==> src/rtl/cpu_run_pkg.sv <==
// cpu_run_pkg: shared constants for the MIPS run/step controller.
//   - FSM state encodings (ST_*), kept as plain 2-bit constants
//   - run mode encodings (MODE_*) as presented on the mode input
//   - stop cause encodings (CAUSE_*) as presented on done_cause
//   - DEFAULT_HALT_INSTR: encoding treated as the halt instruction
package cpu_run_pkg;

  typedef logic [1:0] run_state_t;

  localparam run_state_t ST_IDLE   = 2'd0;
  localparam run_state_t ST_RUN    = 2'd1;
  localparam run_state_t ST_STEP   = 2'd2;
  localparam run_state_t ST_HALTED = 2'd3;

  localparam logic [1:0] MODE_BUDGET = 2'b00;
  localparam logic [1:0] MODE_STEP   = 2'b01;
  localparam logic [1:0] MODE_BP     = 2'b10;
  localparam logic [1:0] MODE_RSVD   = 2'b11;

  localparam logic [1:0] CAUSE_BUDGET = 2'b00;
  localparam logic [1:0] CAUSE_HALT   = 2'b01;
  localparam logic [1:0] CAUSE_BP     = 2'b10;
  localparam logic [1:0] CAUSE_ABORT  = 2'b11;

  localparam logic [31:0] DEFAULT_HALT_INSTR = 32'h0000_000C;

endpackage

==> src/rtl/cpu_pc_history.sv <==
// cpu_pc_history: ring buffer of the most recent executed PCs.
// Ports:
//   clock, reset   system clock, synchronous active-high reset
//   clear          one-cycle clear (new run started)
//   wr_en          core executed an instruction this cycle
//   wr_pc          PC of that instruction
//   rd_idx         0 = newest entry, 1 = the one before, ...
//   rd_pc          combinational read data; never-written entries read 0
module cpu_pc_history
  import cpu_run_pkg::*;
#(
  parameter int PC_W  = 32,
  parameter int DEPTH = 4,
  localparam int IDX_W = $clog2(DEPTH)
)(
  input  logic             clock,
  input  logic             reset,
  input  logic             clear,
  input  logic             wr_en,
  input  logic [PC_W-1:0]  wr_pc,
  input  logic [IDX_W-1:0] rd_idx,
  output logic [PC_W-1:0]  rd_pc
);

  logic [PC_W-1:0]  mem [DEPTH];
  logic [IDX_W-1:0] wr_ptr;
  logic [IDX_W-1:0] rd_ptr;

  // DEPTH is a power of two, so pointer arithmetic wraps for free.
  always_ff @(posedge clock) begin
    if (reset || clear) begin
      wr_ptr <= '0;
      for (int i = 0; i < DEPTH; i++) mem[i] <= '0;
    end else if (wr_en) begin
      mem[wr_ptr] <= wr_pc;
      wr_ptr      <= wr_ptr + IDX_W'(1);
    end
  end

  // wr_ptr points at the next free slot; newest entry sits just behind it.
  assign rd_ptr = wr_ptr - IDX_W'(1) - rd_idx;
  assign rd_pc  = mem[rd_ptr];

endmodule

==> src/rtl/cpu_run_ctrl.sv <==
// cpu_run_ctrl: run/step controller producing the per-cycle enable of the
// single-cycle MIPS core (the core clock itself is never gated).
// Ports:
//   clock, reset   system clock, synchronous active-high reset
//   start          pulse: begin a run with mode/cycle_budget/bp_addr
//   step           pulse/level: one instruction per cycle in step mode
//   abort          pulse: stop any active run
//   mode           00 budget, 01 step, 10 breakpoint, 11 same as 00
//   cycle_budget   cycles to run in budget mode, 0 = unlimited
//   bp_addr        breakpoint PC for breakpoint mode
//   pc, instr      current core PC and the instruction at it
//   cpu_en         core advances on edges where this is 1
//   busy           high while running or stepping
//   done           one-cycle pulse on entry to HALTED
//   done_cause     00 budget, 01 halt, 10 breakpoint, 11 abort
//   cycle_count    instructions retired since the last start (saturating)
// Optional build macro CPU_PC_HISTORY_EN adds hist_idx/hist_pc, a
// combinational view into the last HIST_DEPTH executed PCs.
// Control protocol: start/step/abort are single-cycle strobes with no
// ready/ack; start is only accepted in IDLE or HALTED (dropped while busy),
// abort is only meaningful while busy, and step only in STEP.
module cpu_run_ctrl
  import cpu_run_pkg::*;
#(
  parameter int          CYCLE_W    = 16,
  parameter int          PC_W       = 32,
  parameter logic [31:0] HALT_INSTR = DEFAULT_HALT_INSTR
`ifdef CPU_PC_HISTORY_EN
  ,
  parameter int          HIST_DEPTH = 4,
  localparam int         HIST_IDX_W = $clog2(HIST_DEPTH)
`endif
)(
  input  logic               clock,
  input  logic               reset,
  input  logic               start,
  input  logic               step,
  input  logic               abort,
  input  logic [1:0]         mode,
  input  logic [CYCLE_W-1:0] cycle_budget,
  input  logic [PC_W-1:0]    bp_addr,
  input  logic [PC_W-1:0]    pc,
  input  logic [31:0]        instr,
  output logic               cpu_en,
  output logic               busy,
  output logic               done,
  output logic [1:0]         done_cause,
  output logic [CYCLE_W-1:0] cycle_count
`ifdef CPU_PC_HISTORY_EN
  ,
  input  logic [HIST_IDX_W-1:0] hist_idx,
  output logic [PC_W-1:0]       hist_pc
`endif
);

  run_state_t         state;
  logic [1:0]         mode_q;
  logic [CYCLE_W-1:0] budget_q;
  logic [PC_W-1:0]    bp_q;

  logic       is_halt, is_bp, is_budget;
  logic       accept_start;
  logic       stop;
  logic [1:0] stop_cause;
  logic       run_en;

  assign is_halt   = (instr == HALT_INSTR);
  assign is_bp     = (mode_q == MODE_BP) && (pc == bp_q);
  assign is_budget = (mode_q == MODE_BUDGET) && (budget_q != '0) &&
                     (cycle_count == budget_q);

  assign accept_start = start && ((state == ST_IDLE) || (state == ST_HALTED));

  // Stop checks look at the instruction about to execute, so a halt or
  // breakpoint instruction is never executed. Order encodes priority.
  always_comb begin
    stop       = 1'b0;
    stop_cause = CAUSE_BUDGET;
    run_en     = 1'b0;
    case (state)
      ST_RUN: begin
        if (abort) begin
          stop = 1'b1; stop_cause = CAUSE_ABORT;
        end else if (is_halt) begin
          stop = 1'b1; stop_cause = CAUSE_HALT;
        end else if (is_bp) begin
          stop = 1'b1; stop_cause = CAUSE_BP;
        end else if (is_budget) begin
          stop = 1'b1; stop_cause = CAUSE_BUDGET;
        end else begin
          run_en = 1'b1;
        end
      end
      ST_STEP: begin
        if (abort) begin
          stop = 1'b1; stop_cause = CAUSE_ABORT;
        end else if (step && is_halt) begin
          stop = 1'b1; stop_cause = CAUSE_HALT;
        end else begin
          run_en = step;
        end
      end
      default: ;
    endcase
  end

  // Reset gates the enable combinationally so the core does not advance on
  // the same edge that resets this controller.
  assign cpu_en = run_en && !reset;
  assign busy   = (state == ST_RUN) || (state == ST_STEP);

  always_ff @(posedge clock) begin
    if (reset) begin
      state       <= ST_IDLE;
      mode_q      <= MODE_BUDGET;
      budget_q    <= '0;
      bp_q        <= '0;
      cycle_count <= '0;
      done        <= 1'b0;
      done_cause  <= CAUSE_BUDGET;
    end else begin
      done <= 1'b0;
      if (accept_start) begin
        // Reserved mode behaves as budget mode; fold it at latch time.
        mode_q      <= (mode == MODE_RSVD) ? MODE_BUDGET : mode;
        budget_q    <= cycle_budget;
        bp_q        <= bp_addr;
        cycle_count <= '0;
        done_cause  <= CAUSE_BUDGET;
        state       <= (mode == MODE_STEP) ? ST_STEP : ST_RUN;
      end else if (stop) begin
        state      <= ST_HALTED;
        done       <= 1'b1;
        done_cause <= stop_cause;
      end else if (run_en && (cycle_count != '1)) begin
        cycle_count <= cycle_count + CYCLE_W'(1);
      end
    end
  end

`ifdef CPU_PC_HISTORY_EN
  cpu_pc_history #(
    .PC_W  (PC_W),
    .DEPTH (HIST_DEPTH)
  ) u_hist (
    .clock  (clock),
    .reset  (reset),
    .clear  (accept_start),
    .wr_en  (cpu_en),
    .wr_pc  (pc),
    .rd_idx (hist_idx),
    .rd_pc  (hist_pc)
  );
`endif

endmodule

==> config.mk <==
export PLATFORM = ihp-sg13g2
export DESIGN_NAME = cpu_run_ctrl
export DESIGN_NICKNAME = d
export VERILOG_FILES = /design/src/rtl/cpu_run_pkg.sv /design/src/rtl/cpu_pc_history.sv /design/src/rtl/cpu_run_ctrl.sv
export SDC_FILE = /design/constraint.sdc
export NUM_CORES = 1
export LEC_CHECK = 0
export BUFFER_PORTS_ARGS = -buffer_cell sg13g2_buf_4
export CAP_MARGIN = 10
export CORE_AREA = 18 18 178 181
export DETAILED_ROUTE_END_ITERATION = 7
export DIE_AREA = 0 0 196 199
export PLACE_DENSITY = 0.59
export SYNTH_ARGS = -nofsm -noshare
export SYNTH_HDL_FRONTEND = slang
export SYNTH_SLANG_ARGS = --single-unit
==> constraint.sdc <==
create_clock -name clock -period 1.65 [get_ports clock]
set_input_delay 0.2475 -clock clock [delete_from_list [all_inputs] [get_ports clock]]
set_output_delay 0.2475 -clock clock [all_outputs]
set_load 0.005 [all_outputs]
==> results of run 1 <==
worst max-delay path: cells and delay by family, from the launching register on:
kind | cells | cell delay (ps)
xor gates and xnor gates | 1 | 120
buffers and inverters | 2 | 220
DFF | 1 | 190
and+or+nand+nor | 5 | 720
per-stage QoR:
step           cell area [um^2]  power (mW)
2_1_floorplan              8010        3.31
3_3_place_gp              10100        3.69
3_5_place_dp              10100        3.71
4_1_cts                   11000        5.86
5_1_grt                   11000        6.08
6_report                  11000        5.85
placed cells by master, fill, tap and decap left out, types with 4 or more instances in the layout:
cell,Yosys,routed
nand3_1,9,9
a221oi_1,4,4
nor2_2,4,4
nand2_1,116,115
nand2b_1,4,4
nor3_1,10,9
buf_1,21,45
o21ai_1,6,6
inv_1,15,24
nor4_1,13,13
tiehi,1,71
xnor2_1,7,7
mux2_1,9,9
nor4_2,11,11
buf_16,0,16
nand4_1,8,8
a21oi_1,57,57
and2_1,8,8
or4_1,4,4
buf_8,2,4
dfrbpq_1,71,68
buf_4,4,139
nor2_1,27,27
xor2_1,43,43
cells by family (layout without fill, tap and decap cells):
kind of cell,after synthesis,count (layout),synth area share (%)
AND/OR/NAND/NOR,229,229,27.9
AO/OA/AOI/OAI,71,71,9.09
flip-flops,71,71,46.3
XOR/XNOR,50,50,9.67
buffers and inverters,44,231,4.76
multiplexers,9,9,2.18
other,1,71,0.0967
power groups by stage:
stage / Sequential (mW) / Clock (mW) / Combinational [mW]
finish: 2.71 / 2.11 / 1.02
CTS: 2.72 / 2.14 / 1.00
floorplan: 2.70 / 0 / 0.614
global route: 2.73 / 2.21 / 1.14
global placement: 2.73 / 0 / 0.954
detailed placement: 2.74 / 0 / 0.974
layer usage:
layer | vias to the layer above | GRT usage (%) | share of wire [%]
Metal1 | 2093 | - | -
Metal2 | 1656 | 15.9 | 52
Metal3 | 42 | 10.8 | 46
Metal4 | 0 | 0 | 1.6
Metal5 | - | 0 | 0
area by class of cell:
class                   count  area [um^2]  share of cell area [%]
multi-input cells         359         3670                    33.4
flip-flops and latches     71         3480                    31.7
tie cells                  71          515                    4.69
inverters                  15         81.6                   0.743
repair buffers            190         2440                    22.2
clock inverters             9         49.0                   0.446
clock buffers              17          749                    6.82
synth_stat cells (6+ instances only):
cell type / instances
o21ai_1: 6
xor2_1: 43
nor4_1: 13
nor4_2: 11
nor2_1: 27
and2_1: 8
dfrbpq_1: 71
nor3_1: 10
buf_1: 21
nand2_1: 116
nand3_1: 9
nand4_1: 8
a21oi_1: 57
xnor2_1: 7
mux2_1: 9
inv_1: 15
sequential cells by signal, summed over array words and instances (netlist names):
name	flops
mode_q	2
done_cause	2
budget_q	16
done	1
cycle_count	16
bp_q	32
state	2
final timing paths:
check / start / to / depth (start not counted)
worst max register to register: bp_q[25] / cycle_count[10] / 11
worst min-delay path: cycle_budget[14] / budget_q[14] / 3
worst min register to register: done_cause[1] / done_cause[1] / 2
worst max-delay path: bp_q[25] / cpu_en / 8
what timing repair did:
item / in CTS / in global routing
resized for setup: 7 / 5
cloned: 0 / 0
pin swaps: 8 / 8
setup endpoints to repair: 1 / 18
setup buffers: 7 / 3
==> impl_metrics.yaml, run 1 <==
status:
  status: "finished with violations"
  violations: "max-fanout violations, negative setup slack"
drt:
  dr_wl_metal3_um: 8560
  drt-total-wl_um: 18400
  drc: 0
  drtIter0Drc: 154
  drt-metal2-wl_um: 9560
  wl_per_cell_um: 25.2
  viasPerCell: 5.18
  vias: 3791
  wl_metal4_um: 304
  ant_nets: 0
  dr.pass1.iters: 4
global_route:
  grt_pass1_wl_um: 28400
  grt_start_max_net_pins: 17
  first_global_vias: 4175
  overflow: 0
  grt_usage_pct: 6.53
  antenna_found_initial: 0
synthesis:
  synth_seq_area_share_pct: 46.3
  syn-instance-count: 475
  yosysTopAreaCell: "dfrbpq_1"
  synth-main-ff-cell: "dfrbpq_1"
  netlist_area_um2: 7510
  synth_top_area_share_pct: 46.3
  synth_cell_types: 36
  synth.area.top_cells: "dfrbpq_1 (46%), nand2_1 (11%), xor2_1 (8.3%), a21oi_1 (6.9%), nor4_2 (3.2%)"
  syn_area_per_cell_um2: 15.8
  synth_seq_cells: 71
  synth_warnings: 1
floorplanning:
  core_um2: 25300
  ios: 140
  nWellTaps: 0
  die_height_um: 199
  die-width_um: 196
  rows: 42
  start_util_pct: 29.7
  fp.dieArea_um2: 39000
worst_setup_path:
  worstPathArrival_ps: 1550
  cp_slowest_cell: "or4_1"
  crit_type: "register to output pin"
  path_max_fanout: 2
  cp-end-kind: "output pin"
  start_kind: "register"
  crit_required_ps: 1400
  crit_chain: "xor2_1 -> nor4_2 -> nand4_1 -> buf_2 -> or4_1 -> nand2_2 -> nor3_2 -> buf_4"
  r2r_slack_ps: -50
  max_stage_delay_ps: 230
place:
  gp_congestion: 0.597
  dp_cells: 700
  dp_hpwl_um: 15400
  io_buffers: 139
  dp_slack_ps: -81.4
sta:
  hold_viol_final: 0
  drv_fanout: 1
  fmax_mhz: 556
  tightest_slew_ps: 328
  rsz0062_at_grt: "true"
  holdWs_ps: 120
  drv_slew: 0
  fin_setup_tns_ps: -217
  fin_ws_ps: -150
  final-setup-viol-count: 3
  finalCritPeriodShare_pct: 109
  worst_clock_skew_ps: 12.9
  period_needed_ps: 1800
  max_slew_margin_pct: 86.9
cts:
  clkTransAtPathRegs_ps: 30
  cts_tree: "done"
  clock_latency_ps: 300
  clock_sinks: 71
  cts_hold_buf: 0
  cts_buffers: 17
  htreeDepth: 4
  clockBufferDepth: 2
  ctsRootBufferMaster: "buf_8"
power:
  power_frac_comb_pct: 17.5
  p_per_area_nw_per_um2: 532
  vdd_ir_drop_max_mv: 11.7
  power_switching_mw: 1.26
  p_clk_share_pct: 36.0
  switching_share_pct: 21.5
  cellLeakagePower_nw: 963
  seqPwrFrac_pct: 46.4
  p_int_mw: 4.59
layout:
  insertedDiodeCount: 0
  fin_nets: 844
  drive_gt1_share_pct: 26.1
  fillers: 1568
  finish.utilization_pct: 43.5
  area_growth_pct: 46.5
  final_cells: 732
worst_hold_path:
  min_path_type: "input pin to register"
flow_run:
  maxCapViolCount: 0
Note: power is estimated with default switching activity, not from simulation.
==> run 2: changes to the inputs <==
- CELL_PAD_IN_SITES_DETAIL_PLACEMENT: default -> 1
- CELL_PAD_IN_SITES_GLOBAL_PLACEMENT: default -> 1
- PLACE_DENSITY: 0.59 -> 0.71
- RECOVER_POWER: default -> 50
==> run 2 against run 1 <==
Combinational power increased by 5%. The run still ends with max-fanout violations, negative setup slack unresolved. Wire length up 9.2%. Via count rose by 3.4%. Fmax up 2.1%. Design area up 0.58%. Sequential share of layout area fell by 0.17 points. Core utilization is 0.25 points higher.
==> impl_metrics.yaml, run 2 (synthesis gave the netlist of run 1 again) <==
sta:
  final-setup-viol-count: 2
  fin_ws_ps: -113
  fmax_mhz: 567
  drv_fanout: 1
  finalCritPeriodShare_pct: 107
  rsz0062_at_grt: "true"
  holdWs_ps: 120
  drv_slew: 0
  worst_clock_skew_ps: 5.88
  period_needed_ps: 1760
  hold_viol_final: 0
  max_slew_margin_pct: 91.1
  tightest_slew_ps: 224
flow_run:
  maxCapViolCount: 0
drt:
  drt-total-wl_um: 20100
  drtIter0Drc: 149
  ant_nets: 0
  wl_per_cell_um: 27.3
  viasPerCell: 5.31
  dr.pass1.iters: 4
  drc: 0
  vias: 3920
layout:
  final_cells: 738
  insertedDiodeCount: 0
  fin_nets: 850
  fin_area_um2: 11100
  layout_commonest_cell: "buf_4"
  fillers: 1766
  largest_reg_flops: 32
  top_regs: "bp_q (32), budget_q (16), cycle_count (16)"
  area_growth_pct: 47.3
  final_cell_mix: "buf_4 (121), nand2_1 (115), tiehi (71)"
  largest-register: "bp_q"
  drive_gt1_share_pct: 24.0
power:
  vdd_ir_drop_max_mv: 13.3
  cellLeakagePower_nw: 895
  p_per_area_nw_per_um2: 531
worst_setup_path:
  crit_type: "register to output pin"
  startpoint: "bp_q[0]"
  critPathCapture: "cpu_en"
  cp_slowest_cell: "nand4_1"
  ff2ff_path_depth: 11
  worstPathArrival_ps: 1520
  crit_family: "simple AND/OR/NAND/NOR gates"
  r2r-start: "bp_q[0]"
  crit_required_ps: 1400
  cp-end-kind: "output pin"
  start_kind: "register"
  worstPathBufferInverterCount: 2
  max_stage_delay_ps: 220
  crit_cells: 8
  path_max_fanout: 2
  crit_chain: "xor2_1 -> nor4_2 -> nand4_1 -> buf_2 -> or4_1 -> nand2_2 -> nor3_2 -> buf_4"
  r2r_slack_ps: -10
  r2r-end: "cycle_count[13]"
global_route:
  grt_start_max_net_pins: 17
  grt_usage_pct: 7.20
  grt_pass1_wl_um: 31200
  overflow: 0
  antenna_found_initial: 0
  first_global_vias: 4334
status:
  violations: "max-fanout violations, negative setup slack"
  status: "finished with violations"
cts:
  cts_buffers: 17
  cts_hold_buf: 0
  clock_sinks: 71
  clockBufferDepth: 2
  clkTransAtPathRegs_ps: 30
  cts_tree: "done"
  ctsRootBufferMaster: "buf_8"
  htreeDepth: 4
  clock_latency_ps: 300
place:
  dp_cells: 702
  io_buffers: 139
  dp_hpwl_um: 16800
  gp_congestion: 0.589
  placed_cell_area_um2: 10100
floorplanning:
  core_um2: 25300
  rows: 42
  nWellTaps: 0
  die_height_um: 199
  fp.dieArea_um2: 39000
  die-width_um: 196
  ios: 140
  start_util_pct: 29.7
worst_hold_path:
  min_path_type: "input pin to register"
==> run 2: changes by cell type in the layout (fill, tap and decap cells not counted), sizes merged <==
cell	previous run	this run
buf	207	194
dlygate4sd2	0	19
==> run 2: power breakdown <==
group	switching [mW]	internal, mW
Combinational	0.538	0.533
Sequential	0.108	2.60
Clock	0.621	1.47
==> run 2: stage by stage <==
step           utilization (%)  total power, mW  setup TNS [ps]  setup slack [ps]
3_3_place_gp              40.0             3.72            -458             -52.9
2_1_floorplan                -             3.31               0               273
6_report                  43.7             5.87            -121              -113
4_1_cts                   43.4             5.88            -371              -169
3_5_place_dp              40.1             3.76            -549             -76.0
5_1_grt                   43.7             6.13           -1270              -236
==> run 2: repair_timing <==
action,4_1_cts,5_1_grt
setup buffers,5,6
pin swaps,4,6
cloned,0,0
gates resized for setup,2,9
endpoints found under the setup margin,1,45
==> run 2: how the worst min path moves through the flow <==
stage	from	endpoint	slack (ps)	cells after the start
6_report	bp_addr[31]	bp_q[31]	120	3
5_1_grt	bp_addr[23]	bp_q[23]	90	3
4_1_cts	bp_addr[25]	bp_q[25]	100	3
3_5_place_dp	bp_q[31]	bp_q[31]	300	2
3_3_place_gp	done_cause[1]	done_cause[1]	290	2
2_1_floorplan	done_cause[1]	done_cause[1]	280	2
==> run 2: area by class of cell <==
cell class                 count  area, um^2  area share (%)
clock buffer                  17         749            6.78
clock inverter                 9        49.0           0.443
inverter                      15        81.6           0.738
multi-input combinational    359        3680            33.3
sequential                    71        3490            31.5
tie                           71         515            4.66
timing repair buffer         196        2490            22.6
==> run 2: worst reg2reg max path, stage by stage, from the launching register on <==
cell	delay [ps]
dfrbpq_2	200
xor2_1	110
nor4_2	160
nand4_1	220
buf_2	140
or4_1	210
nand2_2	50
buf_1	90
buf_8	80
buf_8	70
nor3_1	50
a221oi_1	150
==> run 2: layer usage <==
metal,track usage [%],wire length (um),up-vias
Metal1,-,-,2115
Metal2,18.0,11000,1767
Metal3,11.6,8960,38
Metal4,0,192,0
Metal5,0,0,-
==> run 3: changes to the inputs <==
- TNS_END_PERCENT: default -> 1
==> run 3 against run 2 <==
Register-to-register slack hardly changed. Highest routed layer unchanged. The run still ends with max-fanout violations, negative setup slack unresolved. Combinational power hardly changed. Design area is 0.51% lower. Setup slack better by 11 ps. Clock skew is 2.3 ps lower. Worst hold slack hardly changed.
==> impl_metrics.yaml, run 3 (synthesis gave the netlist of run 1 again) <==
status:
  status: "finished with violations"
  violations: "max-fanout violations, negative setup slack"
floorplanning:
  rows: 42
  die-width_um: 196
  core_um2: 25300
  nWellTaps: 0
  fp.dieArea_um2: 39000
  start_util_pct: 29.7
  ios: 140
  die_height_um: 199
drt:
  viasPerCell: 5.31
  vias: 3890
  drt-total-wl_um: 20000
  dr.pass1.iters: 4
  wl_per_cell_um: 27.3
  ant_nets: 0
  drtIter0Drc: 147
  drc: 0
sta:
  period_needed_ps: 1750
  drv_slew: 0
  fmax_mhz: 571
  finalCritPeriodShare_pct: 106
  max_slew_margin_pct: 91.1
  final-setup-viol-count: 4
  drv_fanout: 1
  worst_clock_skew_ps: 3.60
  holdWs_ps: 121
  tightest_slew_ps: 224
  hold_viol_final: 0
  fin_ws_ps: -102
  rsz0062_at_grt: "true"
layout:
  fin_nets: 845
  drive_gt1_share_pct: 24.1
  largest_reg_flops: 32
  layout_commonest_cell: "buf_4"
  insertedDiodeCount: 0
  top_regs: "bp_q (32), budget_q (16), cycle_count (16)"
  area_growth_pct: 46.6
  fillers: 1763
  final_cell_mix: "buf_4 (120), nand2_1 (115), tiehi (71)"
  largest-register: "bp_q"
cts:
  htreeDepth: 4
  clockBufferDepth: 2
  cts_buffers: 17
  clock_sinks: 71
  clkTransAtPathRegs_ps: 30
  cts_tree: "done"
  ctsRootBufferMaster: "buf_8"
  clock_latency_ps: 300
  cts_hold_buf: 0
flow_run:
  maxCapViolCount: 0
global_route:
  grt_start_max_net_pins: 17
  overflow: 0
  first_global_vias: 4334
  metal4_usage_pct: 0
  use_metal3_pct: 11.6
  grtUsagemetal2_pct: 18.0
  grt_pass1_wl_um: 31200
  antenna_found_initial: 0
  busiest_layer: "Metal2"
  grt_usage_pct: 7.20
power:
  cellLeakagePower_nw: 900
  vdd_ir_drop_max_mv: 13.4
  p_per_area_nw_per_um2: 531
worst_setup_path:
  ff2ff_path_depth: 10
  r2r-end: "cycle_count[14]"
  crit_type: "register to output pin"
  path_max_fanout: 2
  r2r_slack_ps: -10
  cp-end-kind: "output pin"
  worstPathArrival_ps: 1500
  crit_required_ps: 1400
  start_kind: "register"
  r2r-start: "bp_q[7]"
worst_hold_path:
  min_to: "bp_q[31]"
  hold_path_depth: 3
  worstHoldStart: "bp_addr[31]"
  min_path_type: "input pin to register"
place:
  gp_congestion: 0.589
  dp_slack_ps: -76.0
  dp_hpwl_um: 16800
  io_buffers: 139
-- run 3: changes by cell type in the layout (fill, tap and decap cells not counted) --
cell,previous run,this run
buf_1,49,43
buf_2,4,7
and2_1,7,8
and2_2,1,0
buf_4,121,120
buf_8,4,3
-- run 3: cell type report --
class	instances	area (um^2)	area share (%)
Timing Repair Buffer	191	2440	22.2
Sequential cell	71	3490	31.7
Multi-Input combinational cell	359	3680	33.5
Inverter	15	81.6	0.742
Clock inverter	9	49.0	0.445
Clock buffer	17	749	6.81
Tie cell	71	515	4.68
-- run 3: power breakdown --
part / total, mW / switching, mW / internal (mW)
logic: 1.04 / 0.531 / 0.507
clock network: 2.09 / 0.620 / 1.47
registers: 2.71 / 0.108 / 2.60
-- run 3: timing repair --
item	in CTS	in global routing
pin swaps	4	2
resized for setup	2	10
endpoints found under the hold margin	0	0
setup buffers	5	0
setup endpoints to repair	1	45
-- run 3: worst max-delay path, cell delays in order (launching register included) --
cell and delay [ps]:
dfrbpq_1 190, xor2_1 120, nor4_2 150, nand4_1 220, buf_2 130, or4_1 210, nand2_2 50, nor3_2 50
buf_4 80
-- run 3: worst max path at each step --
stage | from | cells past startpoint | to | slack (ps)
finish | bp_q[7] | 8 | cpu_en | -100
global route | bp_q[29] | 8 | cpu_en | -240
CTS | bp_q[29] | 8 | cpu_en | -170
detailed placement | pc[22] | 9 | cycle_count[14] | -80
global placement | pc[27] | 9 | cycle_count[14] | -50
floorplan | pc[15] | 8 | cycle_count[14] | 270
-- run 3: per-layer routing --
| layer | part of all wire, % | wire [um] |
|---|---|---|
| Metal2 | 55 | 11000 |
| Metal3 | 44 | 8880 |
| Metal4 | 0.62 | 123 |
| Metal5 | 0 | 0 |
-- run 3: stage by stage --
step,power (mW),utilization (%),instance area [um^2],instances,setup TNS [ps]
2_1_floorplan,3.31,-,8010,545,0
3_3_place_gp,3.72,40.0,10100,701,-458
3_5_place_dp,3.76,40.1,10100,702,-549
4_1_cts,5.88,43.4,11000,733,-371
5_1_grt,6.09,43.5,11000,733,-1670
6_report,5.84,43.5,11000,733,-124
